--- src/rtl/fwd_hazard_ctrl.sv ---
// fwd_hazard_ctrl: pipeline hazard controller for the EX stage.
// - Forwarding selects are decided while the consumer is in ID and then
//   registered, so forwardA/forwardB stay stable for the whole EX cycle.
// - Load-use hazards raise stall plus bubble for one cycle.
// - Multi-cycle EX ops (mul/div) hold the pipeline through a countdown FSM.
// - A taken branch flushes IF/ID and ID/EX.
// Optional build macro FWD_STALL_COUNT_EN adds a 32-bit saturating
// stallCount output that counts cycles with stall asserted.

module fwd_hazard_ctrl #(
   parameter int MC_LATENCY = 4,
   parameter int CNT_W      = 4
) (
   input  logic        clk,
   input  logic        reset,
   input  logic [4:0]  ID_rs1,
   input  logic [4:0]  ID_rs2,
   input  logic        ID_useRs1,
   input  logic        ID_useRs2,
   input  logic [4:0]  EX_rd,
   input  logic        EX_regWrite,
   input  logic        EX_memRead,
   input  logic        EX_multiCycle,
   input  logic [4:0]  MEM_rd,
   input  logic        MEM_regWrite,
   input  logic        branchTaken,
   output logic [1:0]  forwardA,
   output logic [1:0]  forwardB,
   output logic        stall,
   output logic        bubble,
   output logic        exHold,
   output logic        flush
`ifdef FWD_STALL_COUNT_EN
   ,
   output logic [31:0] stallCount
`endif
);

   typedef enum logic {
      IDLE    = 1'b0,
      MC_BUSY = 1'b1
   } state_t;

   // Countdown starts one below the latency: the entry cycle in IDLE is
   // already the first EX cycle of the multi-cycle op.
   localparam logic [CNT_W-1:0] MC_INIT = CNT_W'(MC_LATENCY - 1);

   localparam logic [1:0] SEL_REGFILE = 2'd0;
   localparam logic [1:0] SEL_WB      = 2'd1;
   localparam logic [1:0] SEL_MEM     = 2'd2;

   state_t           state;
   logic [CNT_W-1:0] counter;

   logic match_ex_rs1;
   logic match_ex_rs2;
   logic match_mem_rs1;
   logic match_mem_rs2;
   logic load_use;
   logic [1:0] sel_a;
   logic [1:0] sel_b;

   // A producer matches only if it writes a non-x0 destination equal to rs.
   function automatic logic reg_match(input logic       wr,
                                      input logic [4:0] rd,
                                      input logic [4:0] rs);
      return wr && (rd != 5'd0) && (rd == rs);
   endfunction

   // The EX producer is younger than the MEM producer, so it wins.
   function automatic logic [1:0] next_sel(input logic use_rs,
                                           input logic m_ex,
                                           input logic m_mem);
      if (use_rs && m_ex)
         return SEL_MEM;
      else if (use_rs && m_mem)
         return SEL_WB;
      else
         return SEL_REGFILE;
   endfunction

   assign match_ex_rs1  = reg_match(EX_regWrite, EX_rd, ID_rs1);
   assign match_ex_rs2  = reg_match(EX_regWrite, EX_rd, ID_rs2);
   assign match_mem_rs1 = reg_match(MEM_regWrite, MEM_rd, ID_rs1);
   assign match_mem_rs2 = reg_match(MEM_regWrite, MEM_rd, ID_rs2);

   assign load_use = EX_memRead &&
                     ((ID_useRs1 && match_ex_rs1) || (ID_useRs2 && match_ex_rs2));

   assign sel_a = next_sel(ID_useRs1, match_ex_rs1, match_mem_rs1);
   assign sel_b = next_sel(ID_useRs2, match_ex_rs2, match_mem_rs2);

   // FSM state, countdown and the registered forwarding selects.
   always_ff @(posedge clk) begin
      if (reset) begin
         state    <= IDLE;
         counter  <= '0;
         forwardA <= SEL_REGFILE;
         forwardB <= SEL_REGFILE;
      end else begin
         case (state)
            IDLE: begin
               if (branchTaken) begin
                  // ID instruction is squashed, so any load-use is moot.
                  forwardA <= SEL_REGFILE;
                  forwardB <= SEL_REGFILE;
               end else if (EX_multiCycle) begin
                  state   <= MC_BUSY;
                  counter <= MC_INIT;
               end else if (load_use) begin
                  // A bubble enters EX next cycle; it needs no forwarding.
                  forwardA <= SEL_REGFILE;
                  forwardB <= SEL_REGFILE;
               end else begin
                  forwardA <= sel_a;
                  forwardB <= sel_b;
               end
            end
            MC_BUSY: begin
               // Selects hold so the frozen EX instruction keeps its operands.
               if (counter <= CNT_W'(1)) begin
                  state   <= IDLE;
                  counter <= '0;
               end else begin
                  counter <= counter - CNT_W'(1);
               end
            end
            default: begin
               state   <= IDLE;
               counter <= '0;
            end
         endcase
      end
   end

   // Control outputs are combinational from current inputs and state.
   always_comb begin
      stall  = 1'b0;
      bubble = 1'b0;
      exHold = 1'b0;
      flush  = 1'b0;
      if (!reset) begin
         case (state)
            IDLE: begin
               if (branchTaken) begin
                  flush = 1'b1;
               end else if (EX_multiCycle) begin
                  exHold = 1'b1;
                  stall  = 1'b1;
               end else if (load_use) begin
                  stall  = 1'b1;
                  bubble = 1'b1;
               end
            end
            MC_BUSY: begin
               exHold = 1'b1;
               stall  = 1'b1;
            end
            default: begin
               stall = 1'b0;
            end
         endcase
      end
   end

`ifdef FWD_STALL_COUNT_EN
   // Saturating count of stalled cycles.
   always_ff @(posedge clk) begin
      if (reset)
         stallCount <= '0;
      else if (stall && (stallCount != 32'hFFFF_FFFF))
         stallCount <= stallCount + 32'd1;
   end
`endif

endmodule

--- config.mk ---
export PLATFORM = asap7
export DESIGN_NAME = fwd_hazard_ctrl
export DESIGN_NICKNAME = d
export VERILOG_FILES = /design/src/rtl/fwd_hazard_ctrl.sv
export SDC_FILE = /design/constraint.sdc
export NUM_CORES = 1
export LEC_CHECK = 0
export BUFFER_PORTS_ARGS = -buffer_cell BUFx4_ASAP7_75t_R
export CAP_MARGIN = 20
export CORE_UTILIZATION = 52
export CORNER = TC
export DETAILED_ROUTE_END_ITERATION = 10
export PLACE_DENSITY = 0.93
export SETUP_SLACK_MARGIN = 10.0
export SYNTH_ARGS = -nofsm -noshare
export SYNTH_HDL_FRONTEND = slang
export SYNTH_SLANG_ARGS = --single-unit
--- constraint.sdc ---
# times in ps, capacitances in fF
create_clock -name clk -period 858 [get_ports clk]
set_clock_uncertainty 5 [all_clocks]
set_input_delay 214.5 -clock clk [delete_from_list [all_inputs] [get_ports clk]]
set_output_delay 214.5 -clock clk [all_outputs]
set_load 2 [all_outputs]
After elaboration in Yosys (flattened, before gate mapping)

Index checks and enable logic that the tools add are counted.

Bits of input ports: 29
Logic and storage cells: 62
Flip-flop bits (word level): 9
Output and inout port bits: 8

Bitwise gates (word level): 1
Equal/unequal tests: 7
$add $sub $neg: 1
Muxes and demuxes: 32
Reduce and logical (&&, ||, !) cells: 16
$lt $le $gt $ge: 1

Operator list:

| operator            | number |
|---|---|
| $eq 5x5->1          | 4 |
| $mux 1              | 17 |
| $mux 2              | 8 |
| $mux 4              | 3 |
| $logic_and 1x1->1   | 11 |
| $reduce_bool 5->1   | 2 |
| $pmux 4 s2          | 1 |
| $pmux 1 s2          | 3 |
| $le 4x1->1 const B  | 1 |
| $ne 2x2->1 const B  | 2 |
| $reduce_and 2->1    | 2 |
| $sub 4x1->4 const B | 1 |
| $ne 2x1->1 const B  | 1 |
| $logic_or 1x1->1    | 1 |
| $not 1->1           | 1 |

Logic depth before layout (Yosys ltp)

Gate-level depths: netlist of the first run.

Word-level depth: 11
Mapped depth: 5
Gate-level depth less buffers: 5

Least setup slack after synthesis of the first run

OpenSTA, ideal clock, no wires.

Path kind: input to output
From: in ID_rs1[2]
To: out bubble
Stages on the path: 5
Data required time: 638.5 ps
Data arrival time: 371.3 ps
Path buffers: 0
Path slack: 267.2 ps
Path through: XOR2x2 OR4x1 OR3x2 NAND2x1 AND3x2

Cells in the longest elaborated chain, start to end: 10

RTL lines:

| element           | line | text |
|---|---|---|
| from (decl)       | 16   | `input logic [4:0] ID_rs1,` |
| $eq 5x5->1        | 67   | `return wr && (rd != 5'd0) && (rd == rs);` |
| $logic_and 1x1->1 | 67   |  |
| $logic_and 1x1->1 | 88   | `((ID_useRs1 && match_ex_rs1) \|\| (ID_useRs2 && match_ex_rs2));` |
| $logic_or 1x1->1  | 88   |  |
| $logic_and 1x1->1 | 87   | `assign load_use = EX_memRead &&` |
| $mux 1            | 150  | `end else if (load_use) begin` |
| $mux 1            | 147  | `end else if (EX_multiCycle) begin` |
| $mux 1            | 145  | `if (branchTaken) begin` |
| $mux 1            | 143  | `case (state)` |
| $mux 1            | 142  | `if (!reset) begin` |
| to (decl)         | 30   | `output logic bubble,` |

No other way between the ends.

Worst setup path after layout of the first run

From: in EX_rd[4]
To: out bubble

Cells in the longest elaborated chain, start to end: 11
Elaborated cells between the ends (all ways): 15
Classes of those cells: 2 x eq/ne; 5 x mux; 8 x reduce/logical

RTL lines:

| element                         | line | text |
|---|---|---|
| from (decl)                     | 20   | `input logic [4:0] EX_rd,` |
| $reduce_bool 5->1               | 67   |  |
| $logic_and 1x1->1 (2 in series) | 67   |  |
| $logic_and 1x1->1               | 88   |  |
| $logic_or 1x1->1 (*)            | 88   |  |
| $logic_and 1x1->1 (*)           | 87   |  |
| $mux 1 (*)                      | 150  |  |
| $mux 1 (*)                      | 147  |  |
| $mux 1 (*)                      | 145  |  |
| $mux 1 (*)                      | 143  |  |
| $mux 1 (*)                      | 142  |  |

Mark *: on every way between the ends. The rest lies on a longest branch, timed or not.

==> results of run 1 <==
## power groups by stage
stage | Clock, mW | Sequential, mW | Combinational [mW]
global route | 0.0137 | 0.0134 | 0.0138
finish | 0.0132 | 0.0133 | 0.0133
global placement | 0 | 0.0138 | 0.0131
floorplan | 0 | 0.0137 | 0.00743
CTS | 0.0133 | 0.0133 | 0.0133
detailed placement | 0 | 0.0138 | 0.0133
## area by class of cell
type                            count  area (um2)
Inverter                           13       0.569
Clock buffer                        4       0.423
Sequential cell                     9        2.62
Tap cell                           32       0.933
Fill cell                          92        3.51
Timing Repair Buffer               36        3.67
Multi-Input combinational cell     68        8.09
## layer usage
| layer | share of wire | GRT usage |
|---|---|---|
| M2 | 0.31 | 0.140 |
| M3 | 0.49 | 0.158 |
| M7 | 0 | 0 |
| M4 | 0.11 | 0.0379 |
| M6 | 0 | 0 |
| M5 | 0.084 | 0.0408 |
## registers in the layout (all words and copies together), names as in the netlist
signal / cells
counter: 4
forwardB: 2
forwardA: 2
state: 1
## cell usage in the layout (no fill, tap or decap), types with 2 or more instances in the layout
master	instances
OR3x1	4
AO32x1	2
OR4x1	3
DFFHQNx1	9
XNOR2x2	12
XOR2x2	7
INVx1	13
OR5x1	3
BUFx4	36
BUFx2	3
OAI22x1	2
AND3x1	5
NAND2x1	7
AO21x1	5
NOR2x1	2
AND4x1	7
## per-stage QoR
stage,power [mW],hold WS [ps]
floorplan,0.0212,45.8
global placement,0.0269,47.2
detailed placement,0.0271,47.5
CTS,0.0399,47.2
global route,0.0408,49.1
finish,0.0399,47.4
## cells in the mapped netlist
cell type and count:
OAI22x1 2, AO21x1 5, NOR2x1 2, XOR2x1 1, XOR2x2 7, AO22x1 1, NAND2x1 7, OR3x2 1
OA21x2 1, DFFHQNx1 9, AND3x2 1, OR3x1 4, AND4x1 7, INVx1 13, AOI21x1 1, OR4x1 3
AO32x1 2, AND2x2 1, OR5x1 3, AND3x1 5, NAND3x1 1, NOR3x1 1, XNOR2x2 12
## worst max path at each step
| stage | from | depth (start not counted) | slack, ps | end |
|---|---|---|---|---|
| floorplan | ID_rs1[2] | 5 | 267 | bubble |
| global placement | EX_rd[4] | 7 | 216 | bubble |
| detailed placement | EX_rd[4] | 7 | 210 | bubble |
| CTS | EX_rd[4] | 7 | 209 | bubble |
| global route | EX_rd[4] | 7 | 205 | bubble |
| finish | EX_rd[4] | 7 | 209 | bubble |
## cell families (layout without fill, tap and decap cells)
group,Yosys count,after routing,synth area share
buffers and inverters,13,53,0.0504
xor gates and xnor gates,20,20,0.286
and+or+nand+nor,36,36,0.315
AOI/OAI and AO/OA,12,12,0.116
DFF,9,9,0.233
==> impl_metrics.csv, run 1 <==
group,metric,value,unit
run_status,status,"complete, no violations",
critical_path,crit_arrival,429,ps
routing,ant_nets,0,
clocking,clk_pin_slew,18,ps
timing,max_clock_freq,1540,MHz
logic_synthesis,yosys_warnings,1,
timing,setup_tns,0,ps
clocking,cts_tree,"done",
timing,grt_setup_unrepaired,"false",
critical_path,r2r-end,"forwardA[0]",
placed_design,post-dp-hpwl,237,um
power,p_int,0.0295,mW
logic_synthesis,avgSynthCellArea,0.125,um2
finish,finalNonFillerCells,162,
logic_synthesis,ys_ff_latch,9,
logic_synthesis,synth_top_cell_by_area,"DFFHQNx1",
routing,dr.pass1.iters,2,
critical_path,crit_path_max_fanout,3,
hold_path,min_path_cells,1,
clocking,cts_buffer_depth,2,
finish,post-route-util,0.823,
routing,avgRoutedWirePerCell,1.62,um
critical_path,endpoint_kind,"output pin",
timing,finalCriticalPeriod,649,ps
critical_path,path_cells,"BUFx4, XOR2x1, OR4x1, OR3x2, NAND2x1, AND3x2, BUFx4",
routing,via_per_inst,6.12,
clocking,clock_latency,40,ps
logic_synthesis,synth_area_leaders,"DFFHQNx1 (23%), XNOR2x2 (17%), XOR2x2 (9.9%)",
clocking,clock-sinks,9,
timing,drv_slew,0,
timing,setup_violations,0,
logic_synthesis,mappedNetlistArea,11.3,um2
critical_path,r2r_slack,635,ps
routing,drt-m2-wl,81,um
critical_path,r2r_start,"state",
clocking,cts_hold_buf,0,
placed_design,dp_cells,158,
finish,antenna_cells,0,
power,p_seq_frac,0.335,
placed_design,io_buffers,36,
global_route,grt_pass1_vias,1022,
timing,finalCritPeriodShare,0.756,
logic_synthesis,yosysSeqAreaShare,0.233,
routing,wl_m3,128,um
clocking,htree_levels,1,
clocking,cts_setup_buffers,0,
clocking,cts_resized,0,
global_route,grt_pass1_wl,418,um
finish,final_design_area_no_fill,16.3,um2
finish,drive_gt1_frac,0.485,
finish,area_growth,44.6,%
global_route,globalRouteOverflowTotal,0,
critical_path,cp_num_buf_inv,2,
routing,m4_length,28,um
floorplanning,die_area,44.3,um2
critical_path,cp_slowest_cell,"OR4x1",
floorplanning,num_io_pins,37,
critical_path,critPathMaxStageDelay,47,ps
floorplanning,core,19.8,um2
power,p_per_area,2440,nW/um2
power,pwr-share-clk,0.332,
routing,wl,262,um
critical_path,crit_type,"in2out",
logic_synthesis,syn_nets,119,
power,leakagePower,14.3,nW
run,maxCapViolations,0,
hold_path,min_to,"forwardA[1]",
critical_path,path_delay_family,"simple AND/OR/NAND/NOR gates",
hold_path,hold_class,"reg2reg",
routing,dr.first_iter.drc_count,31,
logic_synthesis,synth_top_area_frac,0.233,
clocking,cts_made_buffers,3,
critical_path,cp.required,639,ps
placed_design,placed_area,15.9,um2
timing,slew-limit-headroom,0.819,
finish,final_nets,160,
routing,num_vias,992,
floorplanning,die_x,6.66,um
power,p_comb_frac,0.334,
routing,drc_errors,0,
global_route,grt_usage,0.0769,
floorplanning,die_h,6.66,um
hold_path,min_from,"forwardA[1]",
critical_path,rr_worst_depth,4,
global_route,grt_max_degree,8,
power,peakVddDrop,1060,uV
timing,report.final.hold_viol_count,0,
timing,worstMarginPinSlew,57.8,ps
power,p_switching,0.0103,mW
timing,fin_ws,209,ps
clocking,root_buffer,"BUFx2",
placed_design,gp_congestion,0.480,
critical_path,cp-start-kind,"primary input",
power,p_sw_frac,0.259,
floorplanning,initial_core_util,0.569,
placed_design,pre_cts_slack,210,ps
floorplanning,row_count,16,
critical_path,critPathMostFrequentCell,"BUFx4",
logic_synthesis,ys_types,23,
logic_synthesis,syn-instance-count,90,
(Power assumes the default switching activity.)
==> inputs of run 2 (changes only) <==
--- a/config.mk
+++ b/config.mk
@@ -7,10 +7,10 @@
 export LEC_CHECK = 0
 export BUFFER_PORTS_ARGS = -buffer_cell BUFx4_ASAP7_75t_R
 export CAP_MARGIN = 20
-export CORE_UTILIZATION = 52
+export CORE_UTILIZATION = 44
 export CORNER = TC
 export DETAILED_ROUTE_END_ITERATION = 10
-export PLACE_DENSITY = 0.93
+export PLACE_DENSITY = 0.85
 export SETUP_SLACK_MARGIN = 10.0
 export SYNTH_ARGS = -nofsm -noshare
 export SYNTH_HDL_FRONTEND = slang
==> constraint.sdc (replaced) <==
# times in ps, capacitances in fF
create_clock -name clk -period 530 [get_ports clk]
set_clock_uncertainty 5 [all_clocks]
set_input_delay 132.5 -clock clk [delete_from_list [all_inputs] [get_ports clk]]
set_output_delay 132.5 -clock clk [all_outputs]
set_load 2 [all_outputs]
==> impl_metrics.csv, run 2 (synthesized netlist as in run 1, its figures left out) <==
group,metric,value,unit
critical_path,cp_num_buf_inv,2,
critical_path,crit_end,"bubble",
routing,wl,254,um
placed_design,pre_cts_slack,47.8,ps
power,p_switching,0.0161,mW
finish,largest_reg_flops,4,
routing,ant_nets,0,
timing,finalCriticalPeriod,484,ps
global_route,grt_max_degree,8,
critical_path,rr_worst_depth,4,
timing,setup_tns,0,ps
power,p_seq_frac,0.374,
power,p_sw_frac,0.278,
power,p_per_area,3550,nW/um2
floorplanning,core,24.4,um2
hold_path,hold_class,"reg2reg",
routing,dr.pass1.iters,2,
critical_path,critPathMostFrequentCell,"BUFx4",
clocking,cts_tree,"done",
routing,num_vias,929,
clocking,clock-sinks,9,
timing,max_clock_freq,2070,MHz
finish,antenna_cells,0,
power,p_int,0.0418,mW
placed_design,gp_congestion,0.485,
timing,hold-worst-slack,47.7,ps
timing,slew-limit-headroom,0.819,
global_route,grt_pass1_wl,424,um
floorplanning,row_count,18,
floorplanning,die_area,49.9,um2
run_status,status,"complete, no violations",
critical_path,endpoint_kind,"output pin",
clocking,cts_buffer_depth,2,
placed_design,dp_cells,162,
finish,final_nets,160,
finish,top_register,"counter",
power,leakagePower,14.1,nW
placed_design,io_buffers,36,
routing,dr.first_iter.drc_count,8,
finish,final_common_cell,"BUFx4",
finish,finalNonFillerCells,166,
clocking,cts_setup_buffers,0,
floorplanning,die_h,7.06,um
clocking,clk_pin_slew,18,ps
finish,multi_input_area,8.09,um2
routing,drc_errors,0,
finish,area_growth,44.4,%
critical_path,critPathMaxStageDelay,46,ps
critical_path,crit_path_start,"EX_rd[2]",
clocking,root_buffer,"BUFx2",
power,peakVddDrop,1590,uV
clocking,cts_made_buffers,3,
clocking,clock_latency,39,ps
critical_path,path_delay_family,"simple AND/OR/NAND/NOR gates",
critical_path,cp_slowest_cell,"OR4x1",
floorplanning,die_x,7.06,um
global_route,grt_pass1_vias,1011,
clocking,htree_levels,1,
clocking,cts_resized,0,
timing,drv_slew,0,
run,maxCapViolations,0,
timing,report.final.hold_viol_count,0,
floorplanning,num_io_pins,37,
critical_path,r2r-end,"forwardB[0]",
critical_path,crit_arrival,346,ps
floorplanning,initial_core_util,0.462,
finish,seq_area,2.62,um2
timing,fin_ws,46.2,ps
timing,grt_setup_unrepaired,"false",
finish,drive_gt1_frac,0.485,
critical_path,cp-start-kind,"primary input",
global_route,grt_usage,0.0679,
critical_path,cp_num_cells,7,
critical_path,r2r_start,"state",
power,p_comb_frac,0.370,
power,pwr-share-clk,0.256,
finish,reg_top3,"counter x4, forwardA x2, forwardB x2",
critical_path,crit_path_max_fanout,3,
routing,avgRoutedWirePerCell,1.53,um
critical_path,path_cells,"BUFx4, XOR2x2, OR4x1, OR3x2, NAND2x1, AND3x2, BUFx4",
critical_path,cp.required,393,ps
placed_design,post-dp-hpwl,230,um
timing,setup_violations,0,
timing,worstMarginPinSlew,57.8,ps
clocking,cts_hold_buf,0,
critical_path,r2r_slack,312,ps
routing,via_per_inst,5.60,
global_route,globalRouteOverflowTotal,0,
timing,finalCritPeriodShare,0.913,
critical_path,crit_type,"in2out",
finish,fill_cells,142,
finish,final_cell_mix,"BUFx4 (36), INVx1 (13), XNOR2x2 (12), DFFHQNx1 (9)",
## run 2: cell count changes in the layout (fill, tap and decap cells not counted)
| cell | previous run | this run |
|---|---|---|
| BUFx10 | 1 | 0 |
| BUFx2 | 3 | 4 |
## run 2: power by group through the flow
stage	Sequential [mW]	Clock, mW	Combinational, mW
2_1_floorplan	0.0223	0	0.0120
3_3_place_gp	0.0223	0	0.0212
3_5_place_dp	0.0224	0	0.0214
4_1_cts	0.0216	0.0149	0.0215
5_1_grt	0.0217	0.0156	0.0222
6_report	0.0217	0.0148	0.0214
## run 2: worst min-delay path by stage
stage / from / end / slack (ps) / cells after the start
after floorplan: forwardA[1] / forwardA[1] / 46 / 1
after global placement: forwardA[1] / forwardA[1] / 47 / 1
after detailed placement: forwardB[1] / forwardB[1] / 48 / 1
after CTS: forwardB[1] / forwardB[1] / 48 / 1
after global routing: forwardA[1] / forwardA[1] / 51 / 1
final: forwardB[1] / forwardB[1] / 48 / 1
## run 2: area by class of cell
type                            instances  area share
Clock buffer                            4      0.0179
Inverter                               13      0.0349
Multi-Input combinational cell         68       0.496
Sequential cell                         9       0.161
Tap cell                               36      0.0644
Timing Repair Buffer                   36       0.225
## run 2: stage by stage
stage               instance area [um2]   util  power [mW]
floorplan                          11.3      -      0.0343
global placement                   16.0  0.656      0.0435
finish                             16.3  0.668      0.0579
detailed placement                 16.0  0.656      0.0438
CTS                                16.3  0.668      0.0581
global route                       16.3  0.668      0.0595
## run 2: metal layers
metal  vias to the layer above  wire length [um]  track usage
M1                         395                 -            -
M2                         447                86        0.124
M3                          64               121        0.138
M4                          23                20       0.0284
M5                           0                25       0.0435
M6                           0                 0            0
M7                           -                 0            0
==> inputs of run 3 (changes only) <==
==> constraint.sdc (replaced) <==
# times in ps, capacitances in fF
create_clock -name clk -period 410 [get_ports clk]
set_clock_uncertainty 5 [all_clocks]
set_input_delay 102.5 -clock clk [delete_from_list [all_inputs] [get_ports clk]]
set_output_delay 102.5 -clock clk [all_outputs]
set_load 2 [all_outputs]
==> impl_metrics.csv, run 3 (synthesized netlist as in run 1, its figures left out) <==
group,metric,value,unit
floorplanning,initial_core_util,0.462,
floorplanning,die_x,7.06,um
placed_design,gp_congestion,0.482,
critical_path,cp.required,303,ps
timing,hold-worst-slack,47.3,ps
floorplanning,row_count,18,
critical_path,crit_arrival,288,ps
clocking,cts_tree,"done",
timing,finalCriticalPeriod,396,ps
clocking,clock-sinks,9,
critical_path,r2r_slack,188,ps
hold_path,min_to,"forwardB[1]",
routing,dr.first_iter.drc_count,13,
routing,dr.pass1.iters,2,
critical_path,r2r_start,"state",
power,peakVddDrop,2530,uV
finish,final_design_area_no_fill,16.9,um2
run_status,status,"complete, no violations",
finish,multi_input_area,8.09,um2
finish,top_register,"counter",
floorplanning,core,24.4,um2
finish,seq_area,2.62,um2
finish,area_growth,50.0,%
critical_path,crit_path_max_fanout,2,
timing,worstMarginPinSlew,58.3,ps
hold_path,min_from,"forwardB[1]",
timing,max_clock_freq,2530,MHz
timing,setup_tns,0,ps
global_route,grt_pass1_vias,1019,
global_route,grt_pass1_wl,397,um
hold_path,hold_class,"reg2reg",
global_route,grt_max_degree,8,
placed_design,post-dp-hpwl,217,um
finish,drive_gt1_frac,0.496,
finish,fill_cells,128,
clocking,root_buffer,"BUFx2",
finish,reg_top3,"counter x4, forwardA x2, forwardB x2",
timing,setup_violations,0,
run,maxCapViolations,0,
finish,final_cell_mix,"BUFx4 (24), INVx1 (13), XNOR2x2 (12), BUFx4f (10), DFFHQNx1 (9)",
power,p_per_area,4950,nW/um2
critical_path,rr_worst_depth,4,
clocking,cts_buffer_depth,2,
clocking,clk_pin_slew,21,ps
finish,finalNonFillerCells,169,
finish,largest_reg_flops,4,
timing,slew-limit-headroom,0.818,
routing,wl,242,um
timing,finalCritPeriodShare,0.965,
placed_design,placed_area,16.3,um2
finish,final_nets,163,
clocking,cts_made_buffers,3,
timing,grt_setup_unrepaired,"false",
finish,final_common_cell,"BUFx4",
clocking,cts_hold_buf,0,
routing,via_per_inst,5.57,
timing,report.final.hold_viol_count,0,
critical_path,crit_type,"in2out",
placed_design,io_buffers,36,
placed_design,dp_cells,165,
routing,num_vias,941,
clocking,htree_levels,1,
clocking,cts_setup_buffers,0,
routing,avgRoutedWirePerCell,1.43,um
floorplanning,die_h,7.06,um
critical_path,endpoint_kind,"output pin",
floorplanning,num_io_pins,37,
floorplanning,die_area,49.9,um2
critical_path,r2r-end,"forwardA[0]",
global_route,globalRouteOverflowTotal,0,
critical_path,cp-start-kind,"primary input",
routing,drc_errors,0,
clocking,clock_latency,40,ps
global_route,grt_usage,0.0633,
routing,ant_nets,0,
timing,drv_slew,0,
power,leakagePower,15.3,nW
finish,antenna_cells,0,
hold_path,min_path_cells,1,
==> run 3: cell count changes in the layout (fill, tap and decap cells not counted), sizes merged <==
| cell | previous run | this run |
|---|---|---|
| BUF | 40 | 43 |
==> run 3: metrics by stage <==
| step | utilization | total power, mW | worst slack, ps |
|---|---|---|---|
| after global routing | 0.694 | 0.0859 | 10.1 |
| final | 0.694 | 0.0838 | 14.2 |
| after detailed placement | 0.667 | 0.0567 | -1.73 |
| after CTS | 0.691 | 0.0839 | 10.8 |
| after floorplan | - | 0.0443 | 43.2 |
| after global placement | 0.667 | 0.0566 | -0.222 |
==> run 3: worst max-delay path by stage <==
stage / to / from / slack, ps / cells past startpoint
after floorplan: bubble / ID_rs1[2] / 43 / 5
after global placement: bubble / EX_rd[4] / -0.2 / 7
after detailed placement: bubble / EX_rd[4] / -2 / 7
after CTS: bubble / ID_rs2[3] / 11 / 7
after global routing: bubble / EX_rd[2] / 10 / 7
final: bubble / ID_rs1[3] / 14 / 7
==> run 3: power by group <==
part           switching (mW)  internal [mW]  total (mW)
registers             0.00112         0.0268      0.0279
logic                  0.0102         0.0179      0.0281
clock network          0.0101         0.0176      0.0278
==> run 3: what timing repair did <==
action                                  CTS  global route
endpoints found under the setup margin    2             2
hold endpoints to repair                  0             0
cloned                                    0             0
resized for setup                        10             4
pin swaps                                11            10
==> run 3: layout make-up <==
cell class / instances / share of cell area
multi-input cells: 68 / 0.478
inverters: 13 / 0.0336
flip-flops and latches: 9 / 0.155
well taps: 36 / 0.0620
clock buffers: 4 / 0.0250
repair buffers: 39 / 0.246
==> run 3: critical path, stage by stage <==
cell and delay (ps):
BUFx4f 15, XOR2x2 26, OR4x1 42, OR3x2 38
NAND2x1 17, AND3x2 31, BUFx6f 17
==> run 3: metal layers <==
layer	routed length, um	share of wire	GRT usage	vias up
M3	108	0.45	0.119	57
M4	21	0.087	0.0250	24
M6	0	0	0	0
M5	27	0.11	0.0503	0
M1	-	-	-	401
M2	85	0.35	0.119	459
M7	0	0	0	-
